**config.mk**
```make
export PLATFORM = asap7
export DESIGN_NAME = wb_regfile_stage
export DESIGN_NICKNAME = d
export VERILOG_FILES = /design/src/rtl/wb_regfile_stage.sv
export SDC_FILE = /design/constraint.sdc
export NUM_CORES = 2
export LEC_CHECK = 0
export BUFFER_PORTS_ARGS = -buffer_cell BUFx2_ASAP7_75t_R
export CAP_MARGIN = 40
export CORE_MARGIN = 1
export CORE_UTILIZATION = 59
export CORNER = BC
export CTS_BUF_LIST = BUFx4_ASAP7_75t_R
export DETAILED_ROUTE_END_ITERATION = 10
export PLACE_DENSITY = 0.83
export SLEW_MARGIN = 25
export SYNTH_ARGS = -nofsm -noshare
export SYNTH_HDL_FRONTEND = slang
export SYNTH_SLANG_ARGS = --single-unit
```
**constraint.sdc**
```tcl
# times in ps, capacitances in fF
create_clock -name clk -period 355 [get_ports clk]
set_input_delay 35.5 -clock clk [delete_from_list [all_inputs] [get_ports clk]]
set_output_delay 35.5 -clock clk [all_outputs]
set_load 5 [all_outputs]
```
**src/rtl/wb_regfile_stage.sv**
```systemverilog
// Y86-64 write-back stage: W pipeline register, 15-entry register file with two
// combinational read ports, sticky halt/program-status tracking and retire counter.
module wb_regfile_stage #(
  parameter logic [2:0]  STAT_AOK = 3'd0,
  parameter logic [2:0]  STAT_HLT = 3'd1,
  parameter logic [2:0]  STAT_ADR = 3'd2,
  parameter logic [2:0]  STAT_INS = 3'd3,
  parameter logic [63:0] RSP_INIT = 64'h0,
  parameter int          CNT_W    = 32
) (
  input  logic             clk,
  input  logic             reset,
  input  logic             W_stall,
  input  logic             W_bubble,
  input  logic [2:0]       m_stat,
  input  logic [3:0]       MM_icode,
  input  logic [63:0]      MM_valE,
  input  logic [63:0]      m_valM,
  input  logic [3:0]       MM_dstE,
  input  logic [3:0]       MM_dstM,
  input  logic [3:0]       d_srcA,
  input  logic [3:0]       d_srcB,
  output logic [63:0]      d_rvalA,
  output logic [63:0]      d_rvalB,
  output logic [2:0]       W_stat,
  output logic [3:0]       W_icode,
  output logic [63:0]      W_valE,
  output logic [63:0]      W_valM,
  output logic [3:0]       W_dstE,
  output logic [3:0]       W_dstM,
  output logic             halted,
  output logic [2:0]       prog_stat,
  output logic [CNT_W-1:0] retired
);

  localparam logic [3:0] REG_NONE  = 4'hF;
  localparam logic [3:0] ICODE_NOP = 4'h1;
  localparam logic [3:0] REG_RSP   = 4'd4;

  logic [2:0]       r_w_stat;
  logic [3:0]       r_w_icode;
  logic [63:0]      r_w_valE;
  logic [63:0]      r_w_valM;
  logic [3:0]       r_w_dstE;
  logic [3:0]       r_w_dstM;
  logic             r_halted;
  logic [2:0]       r_prog_stat;
  logic [CNT_W-1:0] r_retired;
  logic [63:0]      r_regs [0:14];

  logic w_fault;
  logic w_commit;
  logic w_count;

  // Classify the status currently in W; any code other than AOK stops the machine.
  always_comb begin
    w_fault = 1'b0;
    case (r_w_stat)
      STAT_AOK: w_fault = 1'b0;
      STAT_HLT, STAT_ADR, STAT_INS: w_fault = 1'b1;
      default:  w_fault = 1'b1;
    endcase
  end

  assign w_commit = !w_fault && !r_halted;
  assign w_count  = w_commit && (r_w_icode != ICODE_NOP);

  // W pipeline register: reset > halted hold > stall hold > bubble > load.
  always_ff @(posedge clk) begin
    if (reset || (!r_halted && !W_stall && W_bubble)) begin
      r_w_stat  <= STAT_AOK;
      r_w_icode <= ICODE_NOP;
      r_w_valE  <= 64'h0;
      r_w_valM  <= 64'h0;
      r_w_dstE  <= REG_NONE;
      r_w_dstM  <= REG_NONE;
    end else if (r_halted || W_stall) begin
      r_w_stat  <= r_w_stat;
      r_w_icode <= r_w_icode;
      r_w_valE  <= r_w_valE;
      r_w_valM  <= r_w_valM;
      r_w_dstE  <= r_w_dstE;
      r_w_dstM  <= r_w_dstM;
    end else begin
      r_w_stat  <= m_stat;
      r_w_icode <= MM_icode;
      r_w_valE  <= MM_valE;
      r_w_valM  <= m_valM;
      r_w_dstE  <= MM_dstE;
      r_w_dstM  <= MM_dstM;
    end
  end

  // Register file commit; valM takes precedence when both dsts name the same register.
  always_ff @(posedge clk) begin
    for (int i = 0; i < 15; i++) begin
      if (reset) begin
        r_regs[i] <= (4'(i) == REG_RSP) ? RSP_INIT : 64'h0;
      end else if (w_commit && (r_w_dstM == 4'(i))) begin
        r_regs[i] <= r_w_valM;
      end else if (w_commit && (r_w_dstE == 4'(i))) begin
        r_regs[i] <= r_w_valE;
      end else begin
        r_regs[i] <= r_regs[i];
      end
    end
  end

  // Sticky halt capture and retired-instruction counter.
  always_ff @(posedge clk) begin
    if (reset) begin
      r_halted    <= 1'b0;
      r_prog_stat <= STAT_AOK;
      r_retired   <= '0;
    end else begin
      if (!r_halted && w_fault) begin
        r_halted    <= 1'b1;
        r_prog_stat <= r_w_stat;
      end else begin
        r_halted    <= r_halted;
        r_prog_stat <= r_prog_stat;
      end
      if (w_count) begin
        r_retired <= r_retired + CNT_W'(1);
      end else begin
        r_retired <= r_retired;
      end
    end
  end

  // Decode read ports; no write-to-read bypass, forwarding uses the W outputs.
  always_comb begin
    d_rvalA = 64'h0;
    d_rvalB = 64'h0;
    if (d_srcA != REG_NONE) begin
      d_rvalA = r_regs[d_srcA];
    end else begin
      d_rvalA = 64'h0;
    end
    if (d_srcB != REG_NONE) begin
      d_rvalB = r_regs[d_srcB];
    end else begin
      d_rvalB = 64'h0;
    end
  end

  assign W_stat    = r_w_stat;
  assign W_icode   = r_w_icode;
  assign W_valE    = r_w_valE;
  assign W_valM    = r_w_valM;
  assign W_dstE    = r_w_dstE;
  assign W_dstM    = r_w_dstM;
  assign halted    = r_halted;
  assign prog_stat = r_prog_stat;
  assign retired   = r_retired;

endmodule
```
# --- Word-level counts from Yosys, hierarchy flattened ---
# Memories as Yosys holds them, arrays and structs flattened.
# Index checks and enable logic that the tools add are counted.
# W data, S select, Z words.
word_totals:
  input_bits: 155
  out_inout_bits: 307
  memories: 1
  mem_bits_rw: 960
  elab_cells: 374
  regBits: 179
  mem_bits_ro: 0
  latch_bits: 0
memory_table:
  columns: ["name", "depth", "word_bits", "rd", "rd_clocked_by_memory_dff", "wr", "line_no", "source"]
  rows:
  - ["r_regs", 15, 64, 2, 0, 15, "49", "logic [63:0] r_regs [0:14];"]
op_classes:
  eq_ne: 46
  n_lt_le_gt_ge: 0
  mul: 0
  n_div: 0
  muxes: 215
  n_shift: 0
  n_addsub: 1
  n_bitwise: 45
  reduce_logical: 57
ops:
  columns: ["cell", "n"]
  rows:
  - ["$mux W64", 47]
  - ["$mux W1", 168]
  - ["$eq A4 B4 Y1 const B", 14]
  - ["$or A1 B1 Y1", 45]
  - ["$logic_and A1 B1 Y1", 35]
  - ["$add A32 B1 Y32 const B", 1]
  - ["$eq A4 B3 Y1 const B", 8]
  - ["$reduce_and A2 Y1", 15]
  - ["$eq A4 B2 Y1 const B", 4]
  - ["$ne A0 B0 Y1", 15]
  - ["$eq A4 B1 Y1 const B", 2]
  - ["$logic_not A4 Y1", 2]
  - ["$ne A4 B4 Y1 const B", 2]
  - ["$ne A4 B1 Y1 const B", 1]
  - ["$logic_not A3 Y1", 1]
  - ["$logic_not A1 Y1", 2]
  - ["$logic_or A1 B1 Y1", 2]

# --- Longest topological paths before layout ---
logic_depth:
  ltp_word: 9
  ltp_mapped: 9
  depth_no_buf: 5

# --- Worst setup path before layout ---
# No wires, ideal clock.
synth_timing:
  path_type: "in2out"
  startpoint: "input port d_srcA[0]"
  endpoint: "output port d_rvalA[0]"
  arrival_ps: 218.3
  path_buffers: 4
  setup_slack_ps: 101.2
  required_ps: 319.5
  cell_stages: 8
  path_cell_list: "BUFx2 > BUFx3 > BUFx2 > BUFx2 > NAND2x1 > OAI22x1 > OA21x2 > AO21x1"
synth_via:
  elab_chain_len: 2
  elab_cells_between_ends: 3
  cone_classes: "eq/ne (1); mux (1); memory (1)"
synth_lines:
  columns: ["item", "line_no", "source"]
  rows:
  - ["start, declared", "21", "input logic [3:0] d_srcA,"]
  - ["$mem_v2 Z15 W64 / $ne A4 B4 Y1 (equally long branches)", null, null]
  - ["$mux W64 (*)", "135", "if (d_srcA != REG_NONE) begin"]
  - ["end, declared", "23", "output logic [63:0] d_rvalA,"]
# Every way passes the cells marked *; elsewhere a longest branch is shown, timed or not.

# --- Worst setup path in the final report ---
layout_timing:
  startpoint: "input port d_srcB[0]"
  endpoint: "output port d_rvalB[56]"
layout_via:
  elab_chain_len: 2
  elab_cells_between_ends: 3
  cone_classes: "eq/ne (1); mux (1); memory (1)"
layout_lines:
  columns: ["item", "line_no", "source"]
  rows:
  - ["start, declared", "22", "input logic [3:0] d_srcB,"]
  - ["$mem_v2 Z15 W64 / $ne A4 B4 Y1 (equally long branches)", null, null]
  - ["$mux W64 (*)", "140", "if (d_srcB != REG_NONE) begin"]
  - ["end, declared", "24", "output logic [63:0] d_rvalB,"]
# Marked as above.

==> report_table.html <==
<table>
<tr><th>Metric</th><th>Value</th></tr>
<tr><th colspan="2">Yosys</th></tr>
<tr><td>Count of mapped cells out of synthesis</td><td>8,927</td></tr>
<tr><td>Yosys warning total</td><td>2</td></tr>
<tr><td>Xor/xnor cell area share of the yosys netlist</td><td>0.00149</td></tr>
<tr><td>Leading area contributor after synthesis</td><td>DFFHQNx1_ASAP7_75t_R</td></tr>
<tr><td>Adder and majority cell fraction of the synthesized area</td><td>0</td></tr>
<tr><td>Area share of the largest cell type after synthesis</td><td>0.309</td></tr>
<tr><td>Combinational family with the most area after synthesis</td><td>compound AO/OA/AOI/OAI gates</td></tr>
<tr><td>Predominant post-synthesis flop cell</td><td>DFFHQNx1_ASAP7_75t_R</td></tr>
<tr><td>Simple-gate share of the synthesized area</td><td>0.247</td></tr>
<tr><td>Mapped Nets</td><td>9,082</td></tr>
<tr><td>Area of the mapped netlist</td><td>0.00107 mm²</td></tr>
<tr><td>Synth top area cells</td><td>DFFHQNx1_ASAP7_75t_R, OA211x2_ASAP7_75t_R, NAND2x1_ASAP7_75t_R, BUFx2_ASAP7_75t_R, AO21x1_ASAP7_75t_R</td></tr>
<tr><td>Register area share after synthesis</td><td>0.309</td></tr>
<tr><td>Flip-flop and latch count after synthesis</td><td>1,139</td></tr>
<tr><td>Async S/R FF share, synth</td><td>0</td></tr>
<tr><td>Area fraction in compound gates after synthesis</td><td>0.345</td></tr>
<tr><td>Mean area per synthesized cell</td><td>0.120 µm²</td></tr>
<tr><td>Post-synth cell types</td><td>39</td></tr>
<tr><th colspan="2">Power and ir drop</th></tr>
<tr><td>Internal power</td><td>0.00794 W</td></tr>
<tr><td>Share of total power in the clock network</td><td>0.337</td></tr>
<tr><td>Share of total power in sequential cells</td><td>0.452</td></tr>
<tr><td>Cell leakage power</td><td>799 nW</td></tr>
<tr><td>Combinational fraction of design power</td><td>0.211</td></tr>
<tr><td>IR Drop Worst-Case VDD</td><td>4.22 mV</td></tr>
<tr><td>Net switching power figure</td><td>0.00365 W</td></tr>
<tr><td>Switching share of total power</td><td>0.315</td></tr>
<tr><td>Areal power density over the cells</td><td>9970 mW/mm²</td></tr>
<tr><th colspan="2">Worst setup path</th></tr>
<tr><td>Category of cells accounting for the largest share of critical-path delay</td><td>buffers and inverters</td></tr>
<tr><td>Highest cell delay on the worst timing path</td><td>57 ps</td></tr>
<tr><td>Slowest library cell on the worst path</td><td>OA211x2_ASAP7_75t_R</td></tr>
<tr><td>Kind of start point of the critical path</td><td>primary input</td></tr>
<tr><td>WP buf/inv</td><td>3</td></tr>
<tr><td>WS Path Type</td><td>in2out</td></tr>
<tr><td>Highest fanout seen on the critical path</td><td>96</td></tr>
<tr><td>WP data required</td><td>320 ps</td></tr>
<tr><td>Crit path capture type</td><td>output port</td></tr>
<tr><td>Arrival @ worst endpoint</td><td>341 ps</td></tr>
<tr><td>Chain of cells forming the critical path</td><td>BUFx8 -&gt; BUFx24 -&gt; OA211x2 -&gt; OR3x1 -&gt; AND3x1 -&gt; AO21x1 -&gt; BUFx2</td></tr>
<tr><th colspan="2">Detailed routing</th></tr>
<tr><td>Final ANT Viol Nets</td><td>0</td></tr>
<tr><td>DR WL/cell</td><td>3.90 µm</td></tr>
<tr><td>Detailed-route via count</td><td>101,752</td></tr>
<tr><td># DRC</td><td>0</td></tr>
<tr><td>Total wire length after detailed routing</td><td>39,200 µm</td></tr>
<tr><td>Detailed Routing Iterations Pass 1</td><td>8</td></tr>
<tr><td>Length of routed M3 wiring</td><td>18,000 µm</td></tr>
<tr><td>Wire length on M2</td><td>9810 µm</td></tr>
<tr><td>Vias per std cell</td><td>10.1</td></tr>
<tr><td>Wire length on M4</td><td>9160 µm</td></tr>
<tr><td>Starting DRC count in detailed routing</td><td>3,237</td></tr>
<tr><th colspan="2">Floorplan</th></tr>
<tr><td>Number of placed I/O pins</td><td>462</td></tr>
<tr><td>Number of rows created at floorplan</td><td>157</td></tr>
<tr><td>Starting density of the core</td><td>0.595</td></tr>
<tr><td>Die H</td><td>44.7 µm</td></tr>
<tr><td>Chip Width</td><td>44.7 µm</td></tr>
<tr><td>Core area</td><td>0.00181 mm²</td></tr>
<tr><td>Die Footprint</td><td>0.00199 mm²</td></tr>
<tr><th colspan="2">Global routing</th></tr>
<tr><td>Overflow left after global routing</td><td>0</td></tr>
<tr><td>Maximum number of pins on one net before global-route repair</td><td>105</td></tr>
<tr><td>Busiest layer in global routing</td><td>M2</td></tr>
<tr><td>M3 Usage GRT</td><td>0.442</td></tr>
<tr><td>Routing usage on M2</td><td>0.464</td></tr>
<tr><td>Wire length of the first global-routing pass</td><td>54,600 µm</td></tr>
<tr><td>Via count of the first global-routing pass</td><td>87,763</td></tr>
<tr><td>Global router's overall resource usage</td><td>0.223</td></tr>
<tr><td>Fraction of M4 tracks used by global routing</td><td>0.124</td></tr>
<tr><th colspan="2">Run status</th></tr>
<tr><td>Outcome</td><td>finished with violations</td></tr>
<tr><td>Violated checks</td><td>setup timing</td></tr>
<tr><th colspan="2">Clock network</th></tr>
<tr><td>Post-cts gate resize count</td><td>0</td></tr>
<tr><td>Clock-pin slew of the registers on the worst-case setup and hold paths</td><td>14 ps</td></tr>
<tr><td>Max Root-Sink Buffers</td><td>3</td></tr>
<tr><td>Clock tree from TritonCTS</td><td>built</td></tr>
<tr><td>Source-to-sink clock delay at the later pin of the worst-skew pair</td><td>111 ps</td></tr>
<tr><td>CTS Root Buffer Type</td><td>BUFx4_ASAP7_75t_R</td></tr>
<tr><td>H-tree levels</td><td>4</td></tr>
<tr><td>Clock buffer count from CTS</td><td>198</td></tr>
<tr><td>CTS Sinks</td><td>1,139</td></tr>
<tr><td>Post-CTS Setup Bufs</td><td>0</td></tr>
<tr><th colspan="2">Cells and area</th></tr>
<tr><td>Proportion of layout cells with a drive suffix above 1</td><td>0.384</td></tr>
<tr><td>Number of diodes added for antenna fixing</td><td>0</td></tr>
<tr><td>Non-Filler Instances</td><td>10,064</td></tr>
<tr><td>NumNets Final</td><td>9,684</td></tr>
<tr><td>Synth-to-Final Area Change</td><td>8.28%</td></tr>
<tr><th colspan="2">Placed design</th></tr>
<tr><td>Number of buffers inserted by port buffering</td><td>461</td></tr>
<tr><td>Placed Cells incl. Taps</td><td>9,114</td></tr>
<tr><td>HPWL after detailed placement</td><td>24,600 µm</td></tr>
<tr><td>Routability congestion estimate</td><td>0.646</td></tr>
<tr><th colspan="2">STA</th></tr>
<tr><td>Slew HR</td><td>0.0283</td></tr>
<tr><td>Clock skew</td><td>9.57 ps</td></tr>
<tr><td>Unrepaired setup endpoints after global routing</td><td>false</td></tr>
<tr><td>Minimum period implied by the final worst setup slack</td><td>377 ps</td></tr>
<tr><td>Setup WS post-layout</td><td>-21.7 ps</td></tr>
<tr><td>Share of the cycle needed by the critical path after routing</td><td>1.06</td></tr>
<tr><td>Setup violations, final</td><td>5</td></tr>
<tr><td>F_max</td><td>2650 MHz</td></tr>
<tr><td>Least-Margin Pin Slew</td><td>311 ps</td></tr>
<tr><td>Max-slew violations</td><td>0</td></tr>
<tr><td>Final count of hold timing violations</td><td>0</td></tr>
<tr><td>Post-route worst hold slack</td><td>5.47 ps</td></tr>
<tr><th colspan="2">Worst hold path</th></tr>
<tr><td>Class of the tightest hold or removal check</td><td>in2reg</td></tr>
<tr><th colspan="2">Run</th></tr>
<tr><td>Number of max-capacitance violations reported</td><td>0</td></tr>
</table>
==> worst min-delay path, delay by kind of cell <==
kind	cells	cell delay, ps
AOI/OAI and AO/OA	1	16
and+or+nand+nor	1	10
buffers and inverters	5	56
==> sequential cells by signal, indices dropped and copies added, names as in the netlist <==
register / cells
r_regs: 960
W_valE: 64
W_valM: 64
retired: 32
W_dstE: 4
W_dstM: 4
W_icode: 4
W_stat: 3
prog_stat: 3
halted: 1
==> power groups by stage <==
| stage | Sequential [W] | Clock (W) | Combinational (W) |
|---|---|---|---|
| after CTS | 0.00524 | 0.00382 | 0.00236 |
| after global placement | 0.00539 | 0 | 0.00216 |
| after global routing | 0.00524 | 0.00400 | 0.00248 |
| final | 0.00524 | 0.00390 | 0.00244 |
| after detailed placement | 0.00539 | 0 | 0.00218 |
| after floorplan | 0.00524 | 0 | 0.00185 |
==> layout make-up <==
cell class,count,area (µm²)
Inverter,591,26.1
Timing Repair Buffer,1452,122
Clock buffer,281,28.7
Tap cell,393,11.5
Multi-Input combinational cell,6147,639
Fill cell,8996,643
Clock inverter,61,3.78
Sequential cell,1139,332
==> path summary, 6_finish.rpt <==
| path | from | end | slack, ps | depth (start not counted) |
|---|---|---|---|---|
| max reg2reg | W_dstE[0] | r_regs[5][28] | 15 | 6 |
| min | MM_valE[20] | W_valE[20] | 5 | 7 |
| max | d_srcB[0] | d_rvalB[56] | -22 | 7 |
| min reg2reg | r_regs[3][51] | r_regs[3][51] | 40 | 1 |
==> kinds of logic after synthesis <==
kind of cell,Yosys count
xor gates and xnor gates,10
DFF,1139
and+or+nand+nor,2917
AOI/OAI and AO/OA,3220
buffers and inverters,1641
==> layout by cell type, fill, tap and decap left out, types with 198 or more instances in the layout <==
master and n:
BUFx2_ASAP7_75t_R 1062, OAI22x1_ASAP7_75t_R 321, AO21x1_ASAP7_75t_R 752, OR4x1_ASAP7_75t_R 394
AND2x2_ASAP7_75t_R 244, BUFx4_ASAP7_75t_R 281, NAND2x1_ASAP7_75t_R 947, INVx1_ASAP7_75t_R 582
AOI21x1_ASAP7_75t_R 198, OA211x2_ASAP7_75t_R 1094, OAI21x1_ASAP7_75t_R 272, BUFx3_ASAP7_75t_R 235
DFFHQNx1_ASAP7_75t_R 1139, OR3x1_ASAP7_75t_R 737
==> per-layer routing <==
metal / vias up / share of wire
M4: 2174 / 0.23
M7: - / 0.00038
M2: 52259 / 0.25
M5: 184 / 0.052
M3: 13500 / 0.46
M1: 33627 / -
M6: 8 / 0.0057
==> cell usage after synthesis, types with 8 or more instances <==
cell	instances
DFFHQNx1_ASAP7_75t_R	1139
OA211x2_ASAP7_75t_R	1094
BUFx2_ASAP7_75t_R	986
NAND2x1_ASAP7_75t_R	954
AO21x1_ASAP7_75t_R	752
OR3x1_ASAP7_75t_R	744
INVx1_ASAP7_75t_R	590
OR4x1_ASAP7_75t_R	397
OAI22x1_ASAP7_75t_R	321
OAI21x1_ASAP7_75t_R	272
AND2x2_ASAP7_75t_R	245
AOI21x1_ASAP7_75t_R	198
OA21x2_ASAP7_75t_R	196
OA22x2_ASAP7_75t_R	192
NOR2x1_ASAP7_75t_R	188
AO221x1_ASAP7_75t_R	161
AND3x1_ASAP7_75t_R	160
OR2x2_ASAP7_75t_R	115
AND4x1_ASAP7_75t_R	76
BUFx3_ASAP7_75t_R	37
AO32x1_ASAP7_75t_R	30
BUFx6f_ASAP7_75t_R	13
XNOR2x2_ASAP7_75t_R	10
AND5x1_ASAP7_75t_R	8
OR5x1_ASAP7_75t_R	8
==> stage by stage <==
| stage | area (µm²) | utilization | setup TNS, ps | setup slack, ps | total power, W |
|---|---|---|---|---|---|
| final | 1160 | 0.644 | -91.4 | -21.7 | 0.0116 |
| after global routing | 1160 | 0.644 | 0 | 19.5 | 0.0117 |
| after CTS | 1160 | 0.643 | 0 | 28.2 | 0.0114 |
| after detailed placement | 1090 | 0.601 | 0 | 28.0 | 0.00757 |
| after global placement | 1080 | 0.601 | 0 | 28.8 | 0.00755 |
| after floorplan | 1070 | - | 0 | 101 | 0.00709 |
==> what timing repair did <==
action / 4_1_cts / 5_1_grt
hold buffers: 591 / 16
setup endpoints to repair: 0 / 5
hold endpoints to repair: 175 / 16
(Power assumes the default switching activity.)
